===== src/rtl/uart_pkg.sv =====
// Shared types and constants for the UART transmit arbitration path.
package uart_pkg;

  localparam int UART_BYTE_W = 8;

  typedef enum logic [1:0] {
    ST_IDLE      = 2'd0,
    ST_ISSUE     = 2'd1,
    ST_WAIT_BUSY = 2'd2,
    ST_WAIT_DONE = 2'd3
  } arb_state_e;

  function automatic int rr_next(input int idx, input int n);
    return (idx + 1 >= n) ? 0 : idx + 1;
  endfunction

endpackage


===== src/rtl/uart_rr_pick.sv =====
// Combinational round-robin picker: first set bit of req scanning ptr, ptr+1, ... mod NUM_REQ.
module uart_rr_pick #(
  parameter int  NUM_REQ = 4,
  localparam int ID_W    = (NUM_REQ > 1) ? $clog2(NUM_REQ) : 1
) (
  input  logic [NUM_REQ-1:0] req,
  input  logic [ID_W-1:0]    ptr,
  output logic [NUM_REQ-1:0] gnt,
  output logic [ID_W-1:0]    idx,
  output logic               any
);

  logic [ID_W-1:0] cand;

  always_comb begin
    idx  = '0;
    any  = 1'b0;
    cand = '0;
    // Scan from the farthest offset back towards ptr so the nearest requester wins.
    for (int k = NUM_REQ - 1; k >= 0; k--) begin
      cand = ID_W'((int'(ptr) + k) % NUM_REQ);
      if (req[cand]) begin
        idx = cand;
        any = 1'b1;
      end
    end
    gnt = any ? (NUM_REQ'(1) << idx) : '0;
  end

endmodule


===== src/rtl/uart_tx_arbiter.sv =====
// Round-robin arbiter sharing one UART transmitter among NUM_REQ byte producers.
// Optional feature: define UART_ARB_LOCK_EN to add req_last and hold the grant until a last byte.
module uart_tx_arbiter
  import uart_pkg::*;
#(
  parameter int  NUM_REQ      = 4,
  parameter int  BUSY_TIMEOUT = 8,
  localparam int ID_W         = (NUM_REQ > 1) ? $clog2(NUM_REQ) : 1
) (
  input  logic                           clk,
  input  logic                           rst,
  input  logic [NUM_REQ-1:0]             req_valid,
  input  logic [NUM_REQ*UART_BYTE_W-1:0] req_data,
`ifdef UART_ARB_LOCK_EN
  input  logic [NUM_REQ-1:0]             req_last,
`endif
  output logic [NUM_REQ-1:0]             req_ready,
  output logic [UART_BYTE_W-1:0]         tx_data,
  output logic                           tx_start,
  input  logic                           tx_busy,
  output logic [ID_W-1:0]                grant_id,
  output logic                           active,
  output logic                           err_pulse
);

  localparam int CNT_W = $clog2(BUSY_TIMEOUT + 1);

  arb_state_e             state_q, state_d;
  logic [ID_W-1:0]        ptr_q, ptr_d;
  logic [ID_W-1:0]        grant_id_q, grant_id_d;
  logic [CNT_W-1:0]       cnt_q, cnt_d;
  logic [UART_BYTE_W-1:0] tx_data_q, tx_data_d;
  logic                   tx_start_q, tx_start_d;
  logic                   active_q, active_d;
  logic                   err_q, err_d;

  logic [NUM_REQ-1:0]     pick_req, pick_gnt;
  logic [ID_W-1:0]        pick_idx, pick_next;
  logic                   pick_any;
  logic [UART_BYTE_W-1:0] pick_byte;
  logic                   can_accept, accept;

`ifdef UART_ARB_LOCK_EN
  logic                   lock_q, lock_d;
  logic                   pick_last;

  assign pick_last = req_last[pick_idx];
`endif

  // While locked only the requester that holds the lock (the last grantee) is eligible.
  always_comb begin
    pick_req = req_valid;
`ifdef UART_ARB_LOCK_EN
    if (lock_q) pick_req = req_valid & (NUM_REQ'(1) << grant_id_q);
`endif
  end

  uart_rr_pick #(
    .NUM_REQ (NUM_REQ)
  ) u_pick (
    .req (pick_req),
    .ptr (ptr_q),
    .gnt (pick_gnt),
    .idx (pick_idx),
    .any (pick_any)
  );

  always_comb begin
    pick_byte = '0;
    for (int i = 0; i < NUM_REQ; i++) begin
      if (pick_idx == ID_W'(i)) pick_byte = req_data[i*UART_BYTE_W +: UART_BYTE_W];
    end
  end

  // A still-busy UART (e.g. after a mid-frame reset of this block) blocks new grants.
  assign can_accept = (state_q == ST_IDLE) && !tx_busy && !rst;
  assign req_ready  = can_accept ? pick_gnt : '0;
  assign accept     = can_accept && pick_any;
  assign pick_next  = ID_W'(rr_next(int'(pick_idx), NUM_REQ));

  always_comb begin
    state_d    = state_q;
    ptr_d      = ptr_q;
    grant_id_d = grant_id_q;
    cnt_d      = cnt_q;
    tx_data_d  = tx_data_q;
    tx_start_d = 1'b0;
    err_d      = 1'b0;
`ifdef UART_ARB_LOCK_EN
    lock_d     = lock_q;
`endif
    case (state_q)
      ST_IDLE: begin
        if (accept) begin
          tx_data_d  = pick_byte;
          grant_id_d = pick_idx;
          tx_start_d = 1'b1;
          state_d    = ST_ISSUE;
`ifdef UART_ARB_LOCK_EN
          lock_d = !pick_last;
          if (pick_last) ptr_d = pick_next;
`else
          ptr_d = pick_next;
`endif
        end
      end
      ST_ISSUE: begin
        cnt_d   = '0;
        state_d = ST_WAIT_BUSY;
      end
      ST_WAIT_BUSY: begin
        if (tx_busy) begin
          state_d = ST_WAIT_DONE;
        end else if (cnt_q == CNT_W'(BUSY_TIMEOUT - 1)) begin
          // UART never acknowledged: drop the byte, keep ptr, release any lock.
          err_d   = 1'b1;
          state_d = ST_IDLE;
`ifdef UART_ARB_LOCK_EN
          lock_d  = 1'b0;
`endif
        end else begin
          cnt_d = cnt_q + CNT_W'(1);
        end
      end
      ST_WAIT_DONE: begin
        if (!tx_busy) state_d = ST_IDLE;
      end
      default: state_d = ST_IDLE;
    endcase
    active_d = (state_d != ST_IDLE);
  end

  always_ff @(posedge clk) begin
    if (rst) begin
      state_q    <= ST_IDLE;
      ptr_q      <= '0;
      grant_id_q <= '0;
      cnt_q      <= '0;
      tx_data_q  <= '0;
      tx_start_q <= 1'b0;
      active_q   <= 1'b0;
      err_q      <= 1'b0;
`ifdef UART_ARB_LOCK_EN
      lock_q     <= 1'b0;
`endif
    end else begin
      state_q    <= state_d;
      ptr_q      <= ptr_d;
      grant_id_q <= grant_id_d;
      cnt_q      <= cnt_d;
      tx_data_q  <= tx_data_d;
      tx_start_q <= tx_start_d;
      active_q   <= active_d;
      err_q      <= err_d;
`ifdef UART_ARB_LOCK_EN
      lock_q     <= lock_d;
`endif
    end
  end

  assign tx_data   = tx_data_q;
  assign tx_start  = tx_start_q;
  assign grant_id  = grant_id_q;
  assign active    = active_q;
  assign err_pulse = err_q;

endmodule

===== config.mk =====
export PLATFORM = asap7
export DESIGN_NAME = uart_tx_arbiter
export DESIGN_NICKNAME = d
export VERILOG_FILES = /design/src/rtl/uart_pkg.sv /design/src/rtl/uart_rr_pick.sv /design/src/rtl/uart_tx_arbiter.sv
export SDC_FILE = /design/constraint.sdc
export NUM_CORES = 1
export LEC_CHECK = 0
export BUFFER_PORTS_ARGS = -buffer_cell BUFx2_ASAP7_75t_R
export CORE_ASPECT_RATIO = 1.75
export CORE_MARGIN = 1
export CORE_UTILIZATION = 28
export CORNER = BC
export DETAILED_ROUTE_END_ITERATION = 16
export GPL_TIMING_DRIVEN = 0
export REMOVE_ABC_BUFFERS = 1
export SYNTH_ARGS = -nofsm -noshare
export SYNTH_HDL_FRONTEND = slang
export SYNTH_HIERARCHICAL = 1
export SYNTH_MINIMUM_KEEP_SIZE = 0
export SYNTH_SLANG_ARGS = --single-unit

===== constraint.sdc =====
# times in ps, capacitances in fF
create_clock -name clk -period 280 [get_ports clk]
set_input_delay 28 -clock clk [delete_from_list [all_inputs] [get_ports clk]]
set_output_delay 28 -clock clk [all_outputs]
set_load 0.5 [all_outputs]

==> impl_metrics.ini, run 1 <==
[clocking]
path_clk_slew_ps = 19
clk_path_buf_depth = 2
holdBufCountCts = 0
clk_latency_ps = 40
cts_root_buf = BUFx4
htreeDepth = 1
numCtsBuffers = 3
cts.sinks = 21
cts_tree = built

[cells_and_area]
final_common_cell = BUFx2
final_cell_area_sq_um = 28.9
mostFrequentLayoutCells = BUFx2, INVx1, NAND2x1
final-seq-area_sq_um = 6.12
fin_util = 0.375
finalNonFillerCells = 342
fillers = 426
nets = 296
drive_above_1_share = 0.465
multi_input_area_sq_um = 12.8
antennaDiodeCount = 0
syn2layout_area_growth_pct = 30.8

[job]
cap_violations = 0

[timing]
min_period_ps = 257
worst_pin_slew_ps = 65.8
rsz0062_at_grt = false
relSlewSlack = 0.794
max_freq_mhz = 3900
finalMaxSlewViolations = 0
finClkSkew_ps = 2.24
hold_viol = 0
finalCritPeriodShare = 0.917
final-setup-viol-count = 0

[setup_path]
critPathLaunchType = register
cpMaxStageDelayCell = DFFHQNx1
worstSetupEndpointType = register
ff2ff_setup_slack_ps = 23
reg2regPathDepth = 11
reg2reg_to = tx_data[6]
path_class = register to register
worstPathMaxFanout = 10
arrival_ps = 289
required_ps = 312
rr_startpoint = ptr_q[1]
crit_path_cell_trace = INVx1, INVx3, AO21x1, OA211x2, AOI21x1, BUFx6f, BUFx6f, NAND2x1, OA211x2, OR3x4, NAND2x1
slowest_delay_ps = 36

[floorplan]
top_level_ports = 56
die_h_microns = 13.8
start_util = 0.287
die_w_microns = 8.72
die_area_sq_um = 120
rows = 43
core-area_sq_um = 77.1

[drt]
num_vias = 1859
drt_iter0_markers = 63
postRouteAntennaNets = 0
drc_errors = 0
drt-wirelength-per-cell_microns = 1.39
routed_wirelength_microns = 476
vias_per_cell = 5.44
firstDrtPassIters = 4

[logic_synthesis]
seq_area_frac_synth = 0.277
ys_warn_count = 33
syn_inst = 200
syn_area_sq_um = 22.1
synth_cell_types = 30
synth-seq-cells = 21
syn_avg_cell_area_sq_um = 0.111

[placed_design]
dpl_cell_area_sq_um = 27.3
io_buffer_count = 55
gp_congestion = 0.483
dp_cells = 330
dpl.hpwl_microns = 370

[power]
powerDensity_nw_per_um2 = 12300
vdd_ir_drop_max_v = 0.00386
p_leak_uw = 0.0177

[min_path]
min-delay-path-class = input pin to register
hold_path_end = grant_id[0]
min_path_cells = 2
min_from = rst

[grt]
grtUsageTotal = 0.0488
use_m2 = 0.0800
grt_max_degree = 15
grt_use_m4 = 0.0171
grtUsagem3 = 0.110
grt_pass1_wl_microns = 759
first_global_vias = 1780
overflow = 0
busiest_layer = M3

[outcome]
status = finished clean
==> registers in the layout, summed over array words and instances, names as in the netlist <==
signal     cells
tx_data        8
cnt_q          4
grant_id       2
ptr_q          2
state_q        2
active         1
err_pulse      1
tx_start       1
==> report_power, final <==
group / switching (uW) / internal [uW] / total, uW
clock network: 39.0 / 73.2 / 112
logic: 51.1 / 61.2 / 112
registers: 6.11 / 125 / 131
total: 96.2 / 259 / 355
==> critical path, delay by kind of cell, from the launching register on <==
| kind | cells | cell delay, ps |
|---|---|---|
| and+or+nand+nor | 3 | 47 |
| AOI/OAI and AO/OA | 4 | 83 |
| buffers and inverters | 4 | 76 |
| DFF | 1 | 36 |
==> layer usage <==
layer  wire length, microns  part of all wire
M2                      152              0.32
M3                      252              0.53
M4                       34             0.071
M5                       36             0.076
M6                        0                 0
M7                        0                 0
==> cell families after synthesis <==
kind of cell           count (synthesis)  share of synthesized area
AOI/OAI and AO/OA                     54                      0.268
buffers and inverters                 54                      0.150
and+or+nand+nor                       71                      0.305
DFF                                   21                      0.277
==> through the flow <==
step,hold slack [ps],setup WS [ps],TNS [ps],power [uW]
after global routing,5.56,12.4,0,366
final,4.95,23.3,0,355
after floorplan,22.7,0.830,0,208
after CTS,4.64,6.60,0,349
after global placement,45.9,-24.3,-86.0,239
after detailed placement,45.9,-23.8,-83.5,239
==> synthesized netlist by cell type <==
cell      count  share of area
OR3x1         6          0.024
AOI22x1       1         0.0066
INVx3         1         0.0033
NOR2x1        6          0.024
INVx4         2         0.0079
BUFx3         2         0.0079
OR2x4         1         0.0053
AND3x1        5          0.020
NAND2x2       2          0.013
BUFx6f        4          0.026
OA21x2        5          0.023
OR4x1         2         0.0092
AND4x1        3          0.014
NAND2x1      24          0.095
OR3x4         6          0.036
INVx1        39          0.077
AOI211x1      1         0.0079
INVx2         1         0.0026
AO221x1       2          0.013
AOI21x1       4          0.021
AO32x1        2          0.011
OA211x2      19           0.10
BUFx12f       1          0.012
BUFx2         4          0.013
DFFHQNx1     21           0.28
OR4x2         1         0.0053
AO22x1        3          0.018
AO21x1       17          0.067
OR5x1         1         0.0053
AND2x2       14          0.055
==> worst max path at each step <==
stage             start    endpoint  cells after the start
4_1_cts        ptr_q[0]    ptr_q[1]                      9
5_1_grt        ptr_q[1]  tx_data[6]                      9
6_report       ptr_q[1]  tx_data[6]                     11
2_1_floorplan  ptr_q[0]    ptr_q[1]                      9
3_3_place_gp   ptr_q[0]    ptr_q[1]                      9
3_5_place_dp   ptr_q[1]    ptr_q[1]                      9
==> area by class of cell <==
| type | count | share of cell area |
|---|---|---|
| multi-input cells | 126 | 0.442 |
| flip-flops and latches | 21 | 0.212 |
| repair buffers | 62 | 0.164 |
| well taps | 86 | 0.0867 |
| inverters | 43 | 0.0701 |
| clock buffers | 4 | 0.0257 |
==> repair_timing <==
item,4_1_cts,5_1_grt
setup endpoints to repair,4,5
cloned,1,0
gates resized for setup,0,1
setup buffers,0,7
(Power assumes the default switching activity.)
==> inputs of run 2 (changes only) <==
--- a/config.mk
+++ b/config.mk
@@ -12,6 +12,7 @@
 export CORNER = BC
 export DETAILED_ROUTE_END_ITERATION = 16
 export GPL_TIMING_DRIVEN = 0
+export PLACE_DENSITY = 0.61
 export REMOVE_ABC_BUFFERS = 1
 export SYNTH_ARGS = -nofsm -noshare
 export SYNTH_HDL_FRONTEND = slang
==> constraint.sdc (replaced) <==
# times in ps, capacitances in fF
create_clock -name clk -period 250 [get_ports clk]
set_input_delay 25 -clock clk [delete_from_list [all_inputs] [get_ports clk]]
set_output_delay 25 -clock clk [all_outputs]
set_load 0.5 [all_outputs]
==> run 2 against run 1 <==
  * Wire length increased by 1.9%
  * Global-route usage increased by 0.31 points
  * Clock-buffer cell count unchanged
  * Die area unchanged
  * First-iteration DRC count decreased by 54%
  * Cell area decreased by 1.3%
  * Clock power decreased by 13%
  * Combinational power increased by 9.8%
  * Clock skew about the same
  * Sequential power increased by 12%
  * Sequential cell count unchanged
  * Largest power group unchanged
  * Highest routed layer unchanged
==> impl_metrics.ini, run 2 (synthesized netlist as in run 1, its figures left out) <==
[cells_and_area]
antennaDiodeCount = 0
nets = 295
final-seq-area_sq_um = 6.12
final_common_cell = BUFx2
multi_input_area_sq_um = 12.8
fillers = 437
finalNonFillerCells = 341
syn2layout_area_growth_pct = 29.1
mostFrequentLayoutCells = BUFx2, INVx1, NAND2x1
final_cell_area_sq_um = 28.5
largest_reg_flops = 8
fin_util = 0.370
drive_above_1_share = 0.471

[drt]
vias_per_cell = 5.33
routed_wirelength_microns = 485
wl_m3_microns = 258
drt_iter0_markers = 29
m2_length_microns = 154
firstDrtPassIters = 2
drc_errors = 0
wl_m4_microns = 33
num_vias = 1818
drt-wirelength-per-cell_microns = 1.42
postRouteAntennaNets = 0

[clocking]
clk_latency_ps = 40
cts_root_buf = BUFx4
clk_path_buf_depth = 2
path_clk_slew_ps = 19
htreeDepth = 1
holdBufCountCts = 0
numCtsBuffers = 3
cts_tree = built
cts.sinks = 21

[timing]
max_freq_mhz = 4200
rsz0062_at_grt = false
finalCritPeriodShare = 0.952
worst_pin_slew_ps = 65.7
finalMaxSlewViolations = 0
hold_viol = 0
min_period_ps = 238
final-setup-viol-count = 0
relSlewSlack = 0.795
finClkSkew_ps = 2.27
setup_tns_ps = 0

[setup_path]
required_ps = 282
crit_path_cell_trace = INVx2, INVx4, OR3x1, OA211x2, AOI21x1, BUFx3, NAND2x1, OA211x2, OR3x4, NAND2x1
cpLargestDelayFamily = compound AO/OA/AOI/OAI gates
rr_startpoint = ptr_q[0]
ff2ff_setup_slack_ps = 12
critPathBufInv = 3
slowest_delay_ps = 39
path_class = register to register
arrival_ps = 270
reg2reg_to = tx_data[6]
worstSetupEndpointType = register
reg2regPathDepth = 10
startpoint = ptr_q[0]
critPathLaunchType = register
cpMaxStageDelayCell = DFFHQNx1
worstPathMaxFanout = 7

[placed_design]
dpl.hpwl_microns = 372
dp_cells = 330
io_buffer_count = 55
dpl_cell_area_sq_um = 27.3
gp_congestion = 0.531

[floorplan]
top_level_ports = 56
die_h_microns = 13.8
rows = 43
start_util = 0.287
die_w_microns = 8.72
die_area_sq_um = 120
core-area_sq_um = 77.1

[power]
powerDensity_nw_per_um2 = 12900
vdd_ir_drop_max_v = 0.00383
p_leak_uw = 0.0173

[min_path]
min_from = rst
hold_path_end = grant_id[0]
min-delay-path-class = input pin to register
min_path_cells = 2

[grt]
grt_pass1_wl_microns = 819
grtUsageTotal = 0.0519
grt_max_degree = 15
first_global_vias = 1910
overflow = 0

[job]
cap_violations = 0

[outcome]
status = finished clean
run 2: report_power, final:
part | total, uW | leakage (uW) | switching (uW) | internal [uW]
clock | 97.0 | 0.000457 | 41.3 | 55.8
sequential | 147 | 0.00342 | 6.98 | 140
combinational | 123 | 0.0135 | 57.0 | 66.3
total | 367 | 0.0173 | 105 | 262
run 2: worst register-to-register path, delay by kind of cell, from the launching register on:
| family | cells | stage delay, ps |
|---|---|---|
| AO/OA/AOI/OAI | 3 | 75 |
| AND/OR/NAND/NOR | 4 | 69 |
| buffers and inverters | 3 | 48 |
| flip-flops | 1 | 39 |
run 2: how the worst max path moves through the flow:
stage	endpoint	slack, ps	depth (start not counted)
finish	tx_data[6]	12	10
global placement	ptr_q[1]	-55	9
global route	tx_data[6]	3	9
detailed placement	ptr_q[1]	-55	9
CTS	tx_data[6]	0.5	10
floorplan	ptr_q[1]	-29	9
run 2: layer usage:
metal	track usage	vias up	share of wire
M1	-	775	-
M2	0.0883	919	0.32
M3	0.117	85	0.53
M4	0.0181	39	0.068
M5	0.0274	0	0.078
M6	0	0	0
M7	0	-	0
run 2: repair_timing:
| item | 4_1_cts | 5_1_grt |
|---|---|---|
| cloned | 1 | 0 |
| resized for setup | 2 | 1 |
| pin swaps | 0 | 0 |
| setup buffers | 3 | 3 |
| setup endpoints to repair | 10 | 5 |
run 2: cell type report:
| cell class | instances | share of cell area |
|---|---|---|
| tap | 86 | 0.0878 |
| inverter | 43 | 0.0720 |
| sequential | 21 | 0.215 |
| timing repair buffer | 61 | 0.159 |
| multi-input combinational | 126 | 0.448 |
| clock buffer | 4 | 0.0189 |
run 2: per-stage QoR:
| step | hold WS (ps) | power [uW] | setup WS, ps |
|---|---|---|---|
| final | 2.74 | 367 | 12.1 |
| after floorplan | 19.7 | 233 | -29.2 |
| after global routing | 2.87 | 380 | 2.55 |
| after CTS | 2.67 | 367 | 0.525 |
| after detailed placement | 45.8 | 268 | -54.6 |
| after global placement | 46.0 | 268 | -55.4 |
==> inputs of run 3 (changes only) <==
--- a/config.mk
+++ b/config.mk
@@ -12,10 +12,8 @@
 export CORNER = BC
 export DETAILED_ROUTE_END_ITERATION = 16
 export GPL_TIMING_DRIVEN = 0
-export PLACE_DENSITY = 0.61
+export PLACE_DENSITY = 0.63
 export REMOVE_ABC_BUFFERS = 1
 export SYNTH_ARGS = -nofsm -noshare
 export SYNTH_HDL_FRONTEND = slang
-export SYNTH_HIERARCHICAL = 1
-export SYNTH_MINIMUM_KEEP_SIZE = 0
 export SYNTH_SLANG_ARGS = --single-unit
==> run 3 against run 2 <==
  * First-iteration DRC count fell by 59%
  * Register-to-register slack improved by 47 ps
  * Hold slack improved by 7.3 ps
  * Global-route usage fell by 0.41 points
  * Wire length fell by 19%
  * Clock-buffer cell count did not move
  * Cell area fell by 14%
  * Largest power group unchanged
  * Clock power fell by 13%
  * Synthesized cell count fell by 23%
==> impl_metrics.ini, run 3 <==
[grt]
overflow = 0
grt_pass1_wl_microns = 644
grt_max_degree = 26
grtUsageTotal = 0.0478
first_global_vias = 1501

[logic_synthesis]
syn_inst = 154
yosysMostFrequentCell = INVx1
yosysTopAreaCell = DFFHQNx1
ys_warn_count = 1
synth_cell_types = 30
yosysTopAreaCellShare = 0.325
seq_area_frac_synth = 0.325
synth_top_cells_by_count = INVx1, DFFHQNx1, AND2x2
syn_avg_cell_area_sq_um = 0.123
syn_area_sq_um = 18.9
synthArstFlopShare = 0
synth_ff_type = DFFHQNx1
synth-seq-cells = 21
synthTopCellsByArea = DFFHQNx1, INVx1, AND2x2

[timing]
hold_viol = 0
setup_tns_ps = 0
max_freq_mhz = 4280
min_period_ps = 233
final-setup-viol-count = 0
relSlewSlack = 0.773
worst_pin_slew_ps = 72.5
finClkSkew_ps = 3.35
hold_ws_ps = 10.1
finalMaxSlewViolations = 0
finalCritPeriodShare = 0.934
rsz0062_at_grt = false

[floorplan]
core-area_sq_um = 64.8
rows = 39
top_level_ports = 56
die_w_microns = 8.21
start_util = 0.291
die_area_sq_um = 106
die_h_microns = 12.9

[drt]
drt_iter0_markers = 12
drt-wirelength-per-cell_microns = 1.39
num_vias = 1434
routed_wirelength_microns = 395
firstDrtPassIters = 4
wl_m4_microns = 47
postRouteAntennaNets = 0
drc_errors = 0
top_layer = M5
vias_per_cell = 5.05
m2_length_microns = 127
wl_m3_microns = 197

[placed_design]
dp_cells = 280
gp_congestion = 0.515
io_buffer_count = 55
dpl.hpwl_microns = 325

[clocking]
cts_tree = built
cts_setup_buffers = 0
clk_latency_ps = 36
path_clk_slew_ps = 29
cts.sinks = 21
numCtsBuffers = 3
cts_root_buf = BUFx2
clk_path_buf_depth = 2
htreeDepth = 1

[min_path]
min-delay-path-class = input pin to register
min_from = rst

[cells_and_area]
largest_reg_flops = 8
drive_above_1_share = 0.519
syn2layout_area_growth_pct = 30.8
nets = 246
fillers = 337
finalNonFillerCells = 284
antennaDiodeCount = 0
mostFrequentLayoutCells = BUFx2, INVx1, DFFHQNx1
final_common_cell = BUFx2

[outcome]
status = finished clean

[job]
cap_violations = 0

[setup_path]
rr_startpoint = ptr_q[0]
startpoint = ptr_q[1]
required_ps = 225
worstSetupEndpointType = output port
worstPathMaxFanout = 9
critPathLaunchType = register
arrival_ps = 208
path_class = register to output port

[power]
powerDensity_nw_per_um2 = 13300
vdd_ir_drop_max_v = 0.00363
p_leak_uw = 0.0146
power_uw = 329
[run 3: cell types whose count changed in the layout (fill, tap and decap cells not counted), sizes merged, moves of 2 or more]
cell / before / now
AO21: 17 / 12
AO22: 3 / 7
AO221: 2 / 9
AO32: 2 / 0
AOI21: 5 / 2
BUF: 65 / 59
INV: 43 / 33
NAND2: 26 / 5
NOR2: 6 / 4
OA211: 19 / 5
XNOR2: 0 / 2
[run 3: metrics by stage]
stage          setup WS (ps)   util  area (sq um)
3_5_place_dp            41.2  0.373          24.2
5_1_grt                 5.85  0.381          24.7
2_1_floorplan           71.0      -          17.9
4_1_cts                 5.86  0.380          24.6
3_3_place_gp            42.1  0.373          24.2
6_report                16.5  0.381          24.7
[run 3: cell type report]
class,instances,area (sq um),share of cell area
Multi-Input combinational cell,93,10.3,0.416
Sequential cell,21,6.12,0.248
Timing Repair Buffer,55,4.01,0.163
Tap cell,78,2.27,0.0922
Clock buffer,4,0.452,0.0183
Inverter,33,1.55,0.0626
[run 3: cell families after synthesis]
| kind of cell | Yosys count | share of synthesized area |
|---|---|---|
| xor+xnor | 3 | 0.0255 |
| flops | 21 | 0.325 |
| buf+inv | 40 | 0.134 |
| simple gates | 48 | 0.252 |
| compound gates | 42 | 0.264 |
[run 3: per-layer routing]
metal	up-vias	track usage
M1	629	-
M2	696	0.0805
M3	84	0.102
M4	25	0.0303
M5	0	0.0216
M6	0	0
M7	-	0
[run 3: power by group]
part           internal (uW)  switching [uW]
sequential               141            7.17
clock                   43.4            41.2
combinational           54.4            41.8
total                    239            90.2
[run 3: worst paths after layout]
| kind | slack (ps) | endpoint | cells past startpoint |
|---|---|---|---|
| worst max register to register | 59 | tx_data[1] | 6 |
| worst min register to register | 40 | err_pulse | 1 |
| worst min-delay path | 10 | cnt_q[0] | 2 |
| worst max-delay path | 17 | req_ready[0] | 6 |
[run 3: critical path: stages (launching register included)]
cell and delay, ps:
DFFHQNx1 51, INVx1 8, AO221x1 24, AOI22x1 31, NOR2x2 25, AND2x2 20
BUFx2 13
[run 3: repair_timing]
item	in CTS	in global routing
resized for setup	0	1
hold buffers	0	0
setup endpoints to repair	0	2
